<file path="src/rtl/ram_dport_arbiter.sv">
// Shares the single RAM data port between the core LSU (req 0) and the loader/debug port (req 1).
// Latency: grant in T, RAM driven in T+1, read data + rvalid registered in T+2; one access per 2 cycles.
// Backpressure: reqN is held until gntN; no grant is issued while an access is in flight.
// Option: define RAM_ARB_FIXED_PRIO_EN for fixed priority (requester 0 always wins, 1 may starve).
module ram_dport_arbiter #(
  parameter int DATA_WIDTH = 32,
  parameter int ADDR_WIDTH = 16
) (
  input  logic                  clock,
  input  logic                  reset,
  input  logic                  req0,
  input  logic                  we0,
  input  logic [ADDR_WIDTH-1:0] addr0,
  input  logic [DATA_WIDTH-1:0] wdata0,
  output logic                  gnt0,
  output logic                  rvalid0,
  output logic [DATA_WIDTH-1:0] rdata0,
  input  logic                  req1,
  input  logic                  we1,
  input  logic [ADDR_WIDTH-1:0] addr1,
  input  logic [DATA_WIDTH-1:0] wdata1,
  output logic                  gnt1,
  output logic                  rvalid1,
  output logic [DATA_WIDTH-1:0] rdata1,
  output logic                  ram_wEn,
  output logic [ADDR_WIDTH-1:0] ram_d_address,
  output logic [DATA_WIDTH-1:0] ram_d_write_data,
  input  logic [DATA_WIDTH-1:0] ram_d_read_data
);

  typedef enum logic {IDLE = 1'b0, ACCESS = 1'b1} state_t;

  state_t state, state_nxt;
  logic   lat_we;   // latched write enable of the access in flight
  logic   owner;    // requester that owns the access in flight
  logic   pick1;    // arbitration result: requester 1 wins if it asks

`ifdef RAM_ARB_FIXED_PRIO_EN
  // Requester 1 only wins when requester 0 is not asking.
  always_comb begin
    pick1 = req1 && !req0;
  end
`else
  logic last_grant; // requester granted most recently

  // Round-robin: on contention the requester that did not win last time goes.
  always_comb begin
    pick1 = req1 && (!req0 || !last_grant);
  end

  // Remember who won the latest grant; reset favours requester 0 first.
  always_ff @(posedge clock or negedge reset) begin
    if (!reset) begin
      last_grant <= 1'b1;
    end else if (gnt0 || gnt1) begin
      last_grant <= gnt1;
    end
  end
`endif

  // Next state and combinational grants; grants are gated by reset so they read low during reset.
  always_comb begin
    state_nxt = state;
    gnt0      = 1'b0;
    gnt1      = 1'b0;
    case (state)
      IDLE: begin
        if (reset && (req0 || req1)) begin
          gnt1      = pick1;
          gnt0      = !pick1;
          state_nxt = ACCESS;
        end
      end
      ACCESS: begin
        state_nxt = IDLE;
      end
      default: state_nxt = IDLE;
    endcase
  end

  // Write strobe is combinational from state so an asynchronous reset kills it at once.
  always_comb begin
    ram_wEn = (state == ACCESS) && lat_we;
  end

  // State register.
  always_ff @(posedge clock or negedge reset) begin
    if (!reset) begin
      state <= IDLE;
    end else begin
      state <= state_nxt;
    end
  end

  // One-entry request buffer; it doubles as the RAM address/data drive, which holds between accesses.
  always_ff @(posedge clock or negedge reset) begin
    if (!reset) begin
      ram_d_address    <= '0;
      ram_d_write_data <= '0;
      lat_we           <= 1'b0;
      owner            <= 1'b0;
    end else if (gnt0 || gnt1) begin
      ram_d_address    <= gnt1 ? addr1  : addr0;
      ram_d_write_data <= gnt1 ? wdata1 : wdata0;
      lat_we           <= gnt1 ? we1    : we0;
      owner            <= gnt1;
    end
  end

  // Registered read response: capture RAM data at the end of a read access, pulse rvalid for one cycle.
  always_ff @(posedge clock or negedge reset) begin
    if (!reset) begin
      rvalid0 <= 1'b0;
      rvalid1 <= 1'b0;
      rdata0  <= '0;
      rdata1  <= '0;
    end else begin
      rvalid0 <= 1'b0;
      rvalid1 <= 1'b0;
      if (state == ACCESS && !lat_we) begin
        if (owner) begin
          rvalid1 <= 1'b1;
          rdata1  <= ram_d_read_data;
        end else begin
          rvalid0 <= 1'b1;
          rdata0  <= ram_d_read_data;
        end
      end
    end
  end

endmodule

</file>
<file path="config.mk">
export PLATFORM = ihp-sg13g2
export DESIGN_NAME = ram_dport_arbiter
export DESIGN_NICKNAME = d
export VERILOG_FILES = /design/src/rtl/ram_dport_arbiter.sv
export SDC_FILE = /design/constraint.sdc
export NUM_CORES = 1
export LEC_CHECK = 0
export BUFFER_PORTS_ARGS = -buffer_cell sg13g2_buf_2
export CORE_ASPECT_RATIO = 0.75
export CORE_UTILIZATION = 52
export DETAILED_ROUTE_END_ITERATION = 8
export PLACE_DENSITY = 0.95
export SYNTH_ARGS = -nofsm -noshare
export SYNTH_HDL_FRONTEND = slang
export SYNTH_SLANG_ARGS = --single-unit
</file>
<file path="constraint.sdc">
create_clock -name clock -period 1.3 [get_ports clock]
set_input_delay 0.065 -clock clock [delete_from_list [all_inputs] [get_ports clock]]
set_output_delay 0.065 -clock clock [all_outputs]
set_load 0.03 [all_outputs]
</file>
Yosys cells after proc, flatten, opt, wreduce, memory -nomap -nowiden
Cells that the tools add are included.
W data, S select, Z words.

word-level totals
  input bits = 134
  word-level logic and storage cells = 38
  flip-flop bits (word level) = 118
  output and inout bits = 117

cells by class
  mux-type cells = 13
  reduce and logical (&&, ||, !) cells = 13
  bitwise gates (word level) = 2

operators by type and width
  kind                 count
  $mux W32             1
  $mux W16             1
  $mux W1              10
  $logic_and A1 B1 Y1  4
  $logic_not A1 Y1     4
  $reduce_and A2 Y1    2
  $logic_or A1 B1 Y1   3
  $not A1 Y1           2
  $pmux W1 S2          1

Longest topological paths before layout
Gate-level depths: netlist of the first run.

  word-level depth = 7
  mapped depth = 7
  mapped depth without buffers = 5

Least setup slack after synthesis of the first run
OpenSTA, ideal clock, no wires.

  path type = flip-flop to flip-flop
  start point = reg state
  end point = reg rdata0[10]
  cell stages (with the launch flop) = 6
  library setup time = 0.122 ns
  clock period less this slack = 0.865 ns
  path buffers = 2
  data required time = 1.178 ns
  arrival = 0.742 ns
  slack = 0.435 ns
  path through = dfrbpq_1 -> nor2b_2 -> nor2b_2 -> buf_8 -> buf_16 -> mux2_1

between the ends
  cells in the longest elaborated chain, start to end = 2

RTL lines
  what                         line  text
  start: declaration           33    state_t state, state_nxt;
  start signal: assignment     91    state <= state_nxt;
  $logic_and A1 B1 Y1          120   if (state == ACCESS && !lat_we) begin
  $reduce_and A2 Y1 (no line)  -
  end signal: assignment       126   rdata0 <= ram_d_read_data;
  end: declaration             17    output logic [DATA_WIDTH-1:0] rdata0,

Every way passes these cells.
A chain may end at the register's enable or synchronous reset.

Worst setup path in the final report of the first run
  start point = reg state
  end point = reg ram_d_address[5]

between the ends
  cells in the longest elaborated chain, start to end = 2
  elaborated cells between the ends (all ways) = 4
  classes of those cells = mux (3); reduce/logical (1)

RTL lines
  what                                                   line      text
  $mux W1                                                66        case (state)
  $mux W16 / $logic_or A1 B1 Y1 (equally long branches)  103, 102
  end signal: assignment                                 103       ram_d_address <= gnt1 ? addr1 : addr0;
  end: declaration                                       26        output logic [ADDR_WIDTH-1:0] ram_d_address,

Parallel ways exist; a longest one is shown, timed or not.

==> flow_summary.ini, run 1 <==
[sta]
maxSlewHeadroom_pct = 89.14
slew_viol_final = 0
period_minus_slack_ns = 1.226
setup_viol = 0
hold_viol_final = 0
tns_ns = 0
grt_setup_unrepaired = false
skew_ns = 0.01483
fmax_ghz = 0.8157
period_share_pct = 94.31
max_slew.worst_pin.slew_ns = 0.2723
timing.final.ws_setup_ns = 0.07399
drv_fanout = 1

[floorplan]
coreArea_um2 = 16680
die_height_um = 149.6
initial_core_util_pct = 54.61
num_io_pins = 251
die-width_um = 187.8
num_tap_cells = 0
rows = 29
dieArea_um2 = 28100

[cells_and_area]
nets = 980
post-route-util_pct = 89.51
final_cell_mix = buf_2, dlygate4sd3_1, dfrbpq_1
final_area_um2 = 14930
layout-drive-gt1-share_pct = 38.29
syn_to_final_growth_pct = 63.92
fillers = 376
final_common_cell = buf_2
diodes = 0

[yosys]
synth_nets = 519
avgSynthCellArea_um2 = 23.66
netlist-cell-type-count = 22
netlist_area_um2 = 9108
ys_seq_area_share_pct = 63.48
synth_warnings = 1
netlist_instances = 385
ys_seq_elements = 118

[outcome]
violations = max-fanout violations
status = complete, but fails checks

[setup_path]
cp_slowest_cell = dlygate4sd3_1
start_kind = register
cp_cell_sequence = nor2b_2 > and3_2 > buf_8 > a22oi_1 > dlygate4sd3_1 > o21ai_1
crit_path_max_fanout = 8
endpoint_kind = register
crit_required_ns = 1.52
critPathKind = reg2reg
critPathMaxStageDelay_ns = 0.39
crit_buf_inv = 2
path_delay_family = buffers and inverters
worstPathArrival_ns = 1.45

[route]
routedWlPerCell_um = 37.37
firstDrtPassIters = 5
top_layer = Metal5
drc = 0
avgViaCountPerCell = 6.294
vias = 5375
metal3_wirelength_um = 11880
routed_wl_um = 31920
wl_metal2_um = 17210
drt_iter0_drc = 580
metal4_wirelength_um = 2796
ant_nets = 0

[place]
dp_hpwl_um = 18670
dpl_cell_area_um2 = 11240
port_buffers = 250
gp_congestion = 0.6100
dpl_worst_slack_ns = 0.1519

[clocking]
cts.reportedPaths.clkPinSlew_ns = 0.02
clockBufferDepth = 3
clock_sinks = 118
cts_buffers = 49
htreeDepth = 5
root_buffer = buf_8
clk_latency_ns = 0.37
cts_tree = done

[global_route]
grt_max_degree = 17
antenna_found_initial = 0
grt_pass1_wl_um = 46050
grt-ovfl-total = 0
grt_usage_pct = 14.98
grt_pass1_vias = 5299

[hold_path]
hold_class = in2reg

[power]
peakVddDrop_uv = 14030
power.density_nw_per_um2 = 1091
leakagePower_nw = 309.8

[job]
drv_cap = 0
==> stage by stage <==
stage          power, mW  cells  hold WS [ns]
4_1_cts            16.00    853       0.04237
5_1_grt            16.72    854       0.04192
3_5_place_dp       10.57    664        0.2635
3_3_place_gp       10.42    664        0.2564
2_1_floorplan      9.079    385        0.1620
6_report           16.29    854       0.04546
==> cells in the mapped netlist <==
cell / instances / area share, %
a21o_1: 1 / 0.14
a21oi_1: 12 / 1.2
a21oi_2: 2 / 0.32
a22oi_1: 35 / 4.2
and2_1: 1 / 0.10
and3_1: 2 / 0.28
buf_16: 4 / 2.0
buf_2: 4 / 0.40
buf_4: 1 / 0.16
buf_8: 17 / 4.4
dfrbpq_1: 118 / 63
inv_1: 36 / 2.2
inv_4: 1 / 0.12
mux2_1: 64 / 13
nand2_1: 15 / 1.2
nand2_2: 1 / 0.12
nand2b_1: 1 / 0.10
nand2b_2: 1 / 0.16
nor2_1: 14 / 1.1
nor2_2: 3 / 0.36
nor2b_2: 3 / 0.42
o21ai_1: 49 / 4.9
==> final timing paths <==
check | slack, ns | start | endpoint | cells after the start
worst min register to register | 0.29 | ram_d_write_data[30] | ram_d_write_data[30] | 2
min in group asynchronous | 0.06 | reset | rdata0[24] | 2
worst max-delay path | 0.07 | state | ram_d_address[5] | 6
max in group asynchronous | 0.63 | reset | ram_d_write_data[29] | 4
worst max register to register | 0.07 | state | ram_d_address[5] | 6
worst min-delay path | 0.05 | req0 | last_grant | 3
==> cell families (layout without fill, tap and decap cells) <==
| family | count (synthesis) | after routing | share of synthesized area [%] |
|---|---|---|---|
| mux | 64 | 64 | 12.75 |
| buf+inv | 63 | 532 | 9.224 |
| simple gates | 41 | 41 | 3.845 |
| compound gates | 99 | 99 | 10.70 |
| flops | 118 | 118 | 63.48 |
==> power by group <==
part	switching, mW	total [mW]	internal (mW)
sequential	0.556	7.17	6.61
combinational	2.26	3.87	1.61
clock	1.59	5.25	3.66
==> timing repair <==
| item | CTS | global route |
|---|---|---|
| setup buffers | 0 | 1 |
| setup endpoints to repair | 2 | 4 |
| pin swaps | 0 | 2 |
| gates resized for setup | 2 | 2 |
| hold buffers | 130 | 1 |
| endpoints found under the hold margin | 113 | 1 |
==> routing by layer <==
metal,GRT usage (%),up-vias
Metal5,0,-
Metal4,1.299,8
Metal3,19.13,374
Metal2,43.03,2637
Metal1,-,2356
==> worst register-to-register path: stages, from the launching register on <==
cell,delay (ns)
dfrbpq_1,0.19
nor2b_2,0.09
and3_2,0.21
buf_8,0.11
a22oi_1,0.05
dlygate4sd3_1,0.39
o21ai_1,0.05
==> flip-flops by register name, summed over array words and instances (netlist names) <==
name              count
rdata0               32
ram_d_address        16
rvalid0               1
state                 1
ram_d_write_data     32
last_grant            1
owner                 1
rdata1               32
lat_we                1
rvalid1               1
==> final cells by class <==
| type | instances | area, um2 | share of cell area, % |
|---|---|---|---|
| Sequential cell | 118 | 5781 | 38.72 |
| Timing Repair Buffer | 436 | 4897 | 32.80 |
| Multi-Input combinational cell | 204 | 2488 | 16.66 |
| Clock buffer | 49 | 1504 | 10.07 |
| Inverter | 37 | 206.8 | 1.385 |
| Clock inverter | 10 | 54.43 | 0.3646 |
No activity file was read; power rests on OpenSTA's default activity.
==> inputs of run 2 (changes only) <==
Settings changed: PLACE_DENSITY 0.95 to 0.85.
==> flow_summary.ini, run 2 (same netlist as run 1, synthesis figures left out) <==
[setup_path]
critPathMaxStageDelay_ns = 0.19
critPathKind = reg2out
crit_required_ns = 1.24
rr_startpoint = last_grant
r2r_end = ram_d_write_data[8]
crit_buf_inv = 3
start_kind = register
cp_cell_sequence = nor2b_2 > and3_2 > buf_8 > buf_4 > buf_4
path_delay_family = buffers and inverters
cp_slowest_cell = dfrbpq_1
worstPathArrival_ns = 1.18
crit_path_max_fanout = 8
rr_worst_depth = 6
r2r_slack_ns = 0.08
crit_top_cell = buf_4
endpoint_kind = primary output

[place]
dp_hpwl_um = 17840
port_buffers = 250
gp_congestion = 0.5889
dp.cells = 672
dpl_cell_area_um2 = 11310

[sta]
hold_viol_final = 0
max_slew.worst_pin.slew_ns = 0.2946
setup_viol = 0
whs_ns = 0.07617
period_minus_slack_ns = 1.241
maxSlewHeadroom_pct = 88.25
skew_ns = 0.01085
slew_viol_final = 0
fmax_ghz = 0.8056
drv_fanout = 1
period_share_pct = 95.49

[clocking]
cts_buffers = 49
cts_tree = done
htreeDepth = 5
cts.reportedPaths.clkPinSlew_ns = 0.03
clk_latency_ns = 0.37
clockBufferDepth = 3
clock_sinks = 118
root_buffer = buf_8

[floorplan]
die_height_um = 149.6
initial_core_util_pct = 54.61
num_tap_cells = 0
rows = 29
coreArea_um2 = 16680
num_io_pins = 251
die-width_um = 187.8
dieArea_um2 = 28100

[cells_and_area]
diodes = 0
nets = 992
reg_top3 = ram_d_write_data: 32 flops, rdata0: 32 flops, rdata1: 32 flops
post-route-util_pct = 90.44
syn_to_final_growth_pct = 65.62
finalNonFillerCells = 866
final_cell_mix = buf_2, dlygate4sd3_1, dfrbpq_1
layout-drive-gt1-share_pct = 37.76
final_common_cell = buf_2
final_area_um2 = 15080

[outcome]
status = complete, but fails checks
violations = max-fanout violations

[route]
routedWlPerCell_um = 38.59
ant_nets = 0
avgViaCountPerCell = 6.457
drc = 0
metal3_wirelength_um = 11460
wl_metal2_um = 17930
metal4_wirelength_um = 3978
vias = 5592
routed_wl_um = 33420
firstDrtPassIters = 4
drt_iter0_drc = 604

[power]
power.density_nw_per_um2 = 1079
leakagePower_nw = 297.0
p_total_mw = 16.27
peakVddDrop_uv = 10360

[global_route]
grt_pass1_wl_um = 47130
grt_max_degree = 17
grt_usage_pct = 15.58
grt_pass1_vias = 5441
antenna_found_initial = 0
grt-ovfl-total = 0

[job]
drv_cap = 0

[hold_path]
hold_class = in2async
## run 2: cell types whose count changed in the layout (fill, tap and decap cells not counted)
cell and delta:
buf_1 +13, buf_2 -10, buf_4 +7, buf_8 +2
dfrbpq_1 -1, dfrbpq_2 +1
## run 2: worst max-delay path by stage
stage,depth (start not counted),to,from,slack [ns]
2_1_floorplan,5,rdata0[10],state,0.44
3_3_place_gp,4,rdata0[15],state,0.19
3_5_place_dp,7,ram_d_write_data[11],reset,0.13
4_1_cts,5,gnt1,state,0.02
5_1_grt,5,gnt0,state,-0.009
6_report,5,gnt0,state,0.06
## run 2: timing repair
action | in CTS | in global routing
hold buffers | 130 | 1
endpoints found under the hold margin | 113 | 1
gates resized for setup | 4 | 11
pin swaps | 0 | 2
setup buffers | 0 | 5
setup endpoints to repair | 2 | 12
## run 2: power breakdown
group	internal, mW	switching [mW]
logic	1.62	2.29
clock network	3.66	1.53
registers	6.62	0.556
total	11.9	4.37
## run 2: cell type report
| type | instances | area [um2] |
|---|---|---|
| inverters | 37 | 206.8 |
| clock inverters | 10 | 54.43 |
| flip-flops and latches | 118 | 5782 |
| clock buffers | 49 | 1504 |
| multi-input cells | 204 | 2488 |
| repair buffers | 448 | 5049 |
| fillers | 396 | 1595 |
## run 2: layer usage
| metal | vias to the layer above | track usage (%) | share of wire [%] |
|---|---|---|---|
| Metal5 | - | 0 | 0.15 |
| Metal2 | 2711 | 45.08 | 54 |
| Metal1 | 2390 | - | - |
| Metal3 | 480 | 18.33 | 34 |
| Metal4 | 11 | 3.109 | 12 |
## run 2: per-stage QoR
| step | worst slack [ns] | TNS (ns) |
|---|---|---|
| 2_1_floorplan | 0.4355 | 0 |
| 3_3_place_gp | 0.1947 | 0 |
| 3_5_place_dp | 0.1259 | 0 |
| 4_1_cts | 0.01656 | 0 |
| 5_1_grt | -0.008888 | -0.008888 |
| 6_report | 0.05866 | 0 |
## run 2: worst reg2reg max path, stage delays in order (launching register included)
cell and delay (ns):
dfrbpq_2 0.20, nand2b_1 0.09, and3_2 0.18, buf_4 0.13
buf_1 0.20, a22oi_1 0.16, o21ai_1 0.11
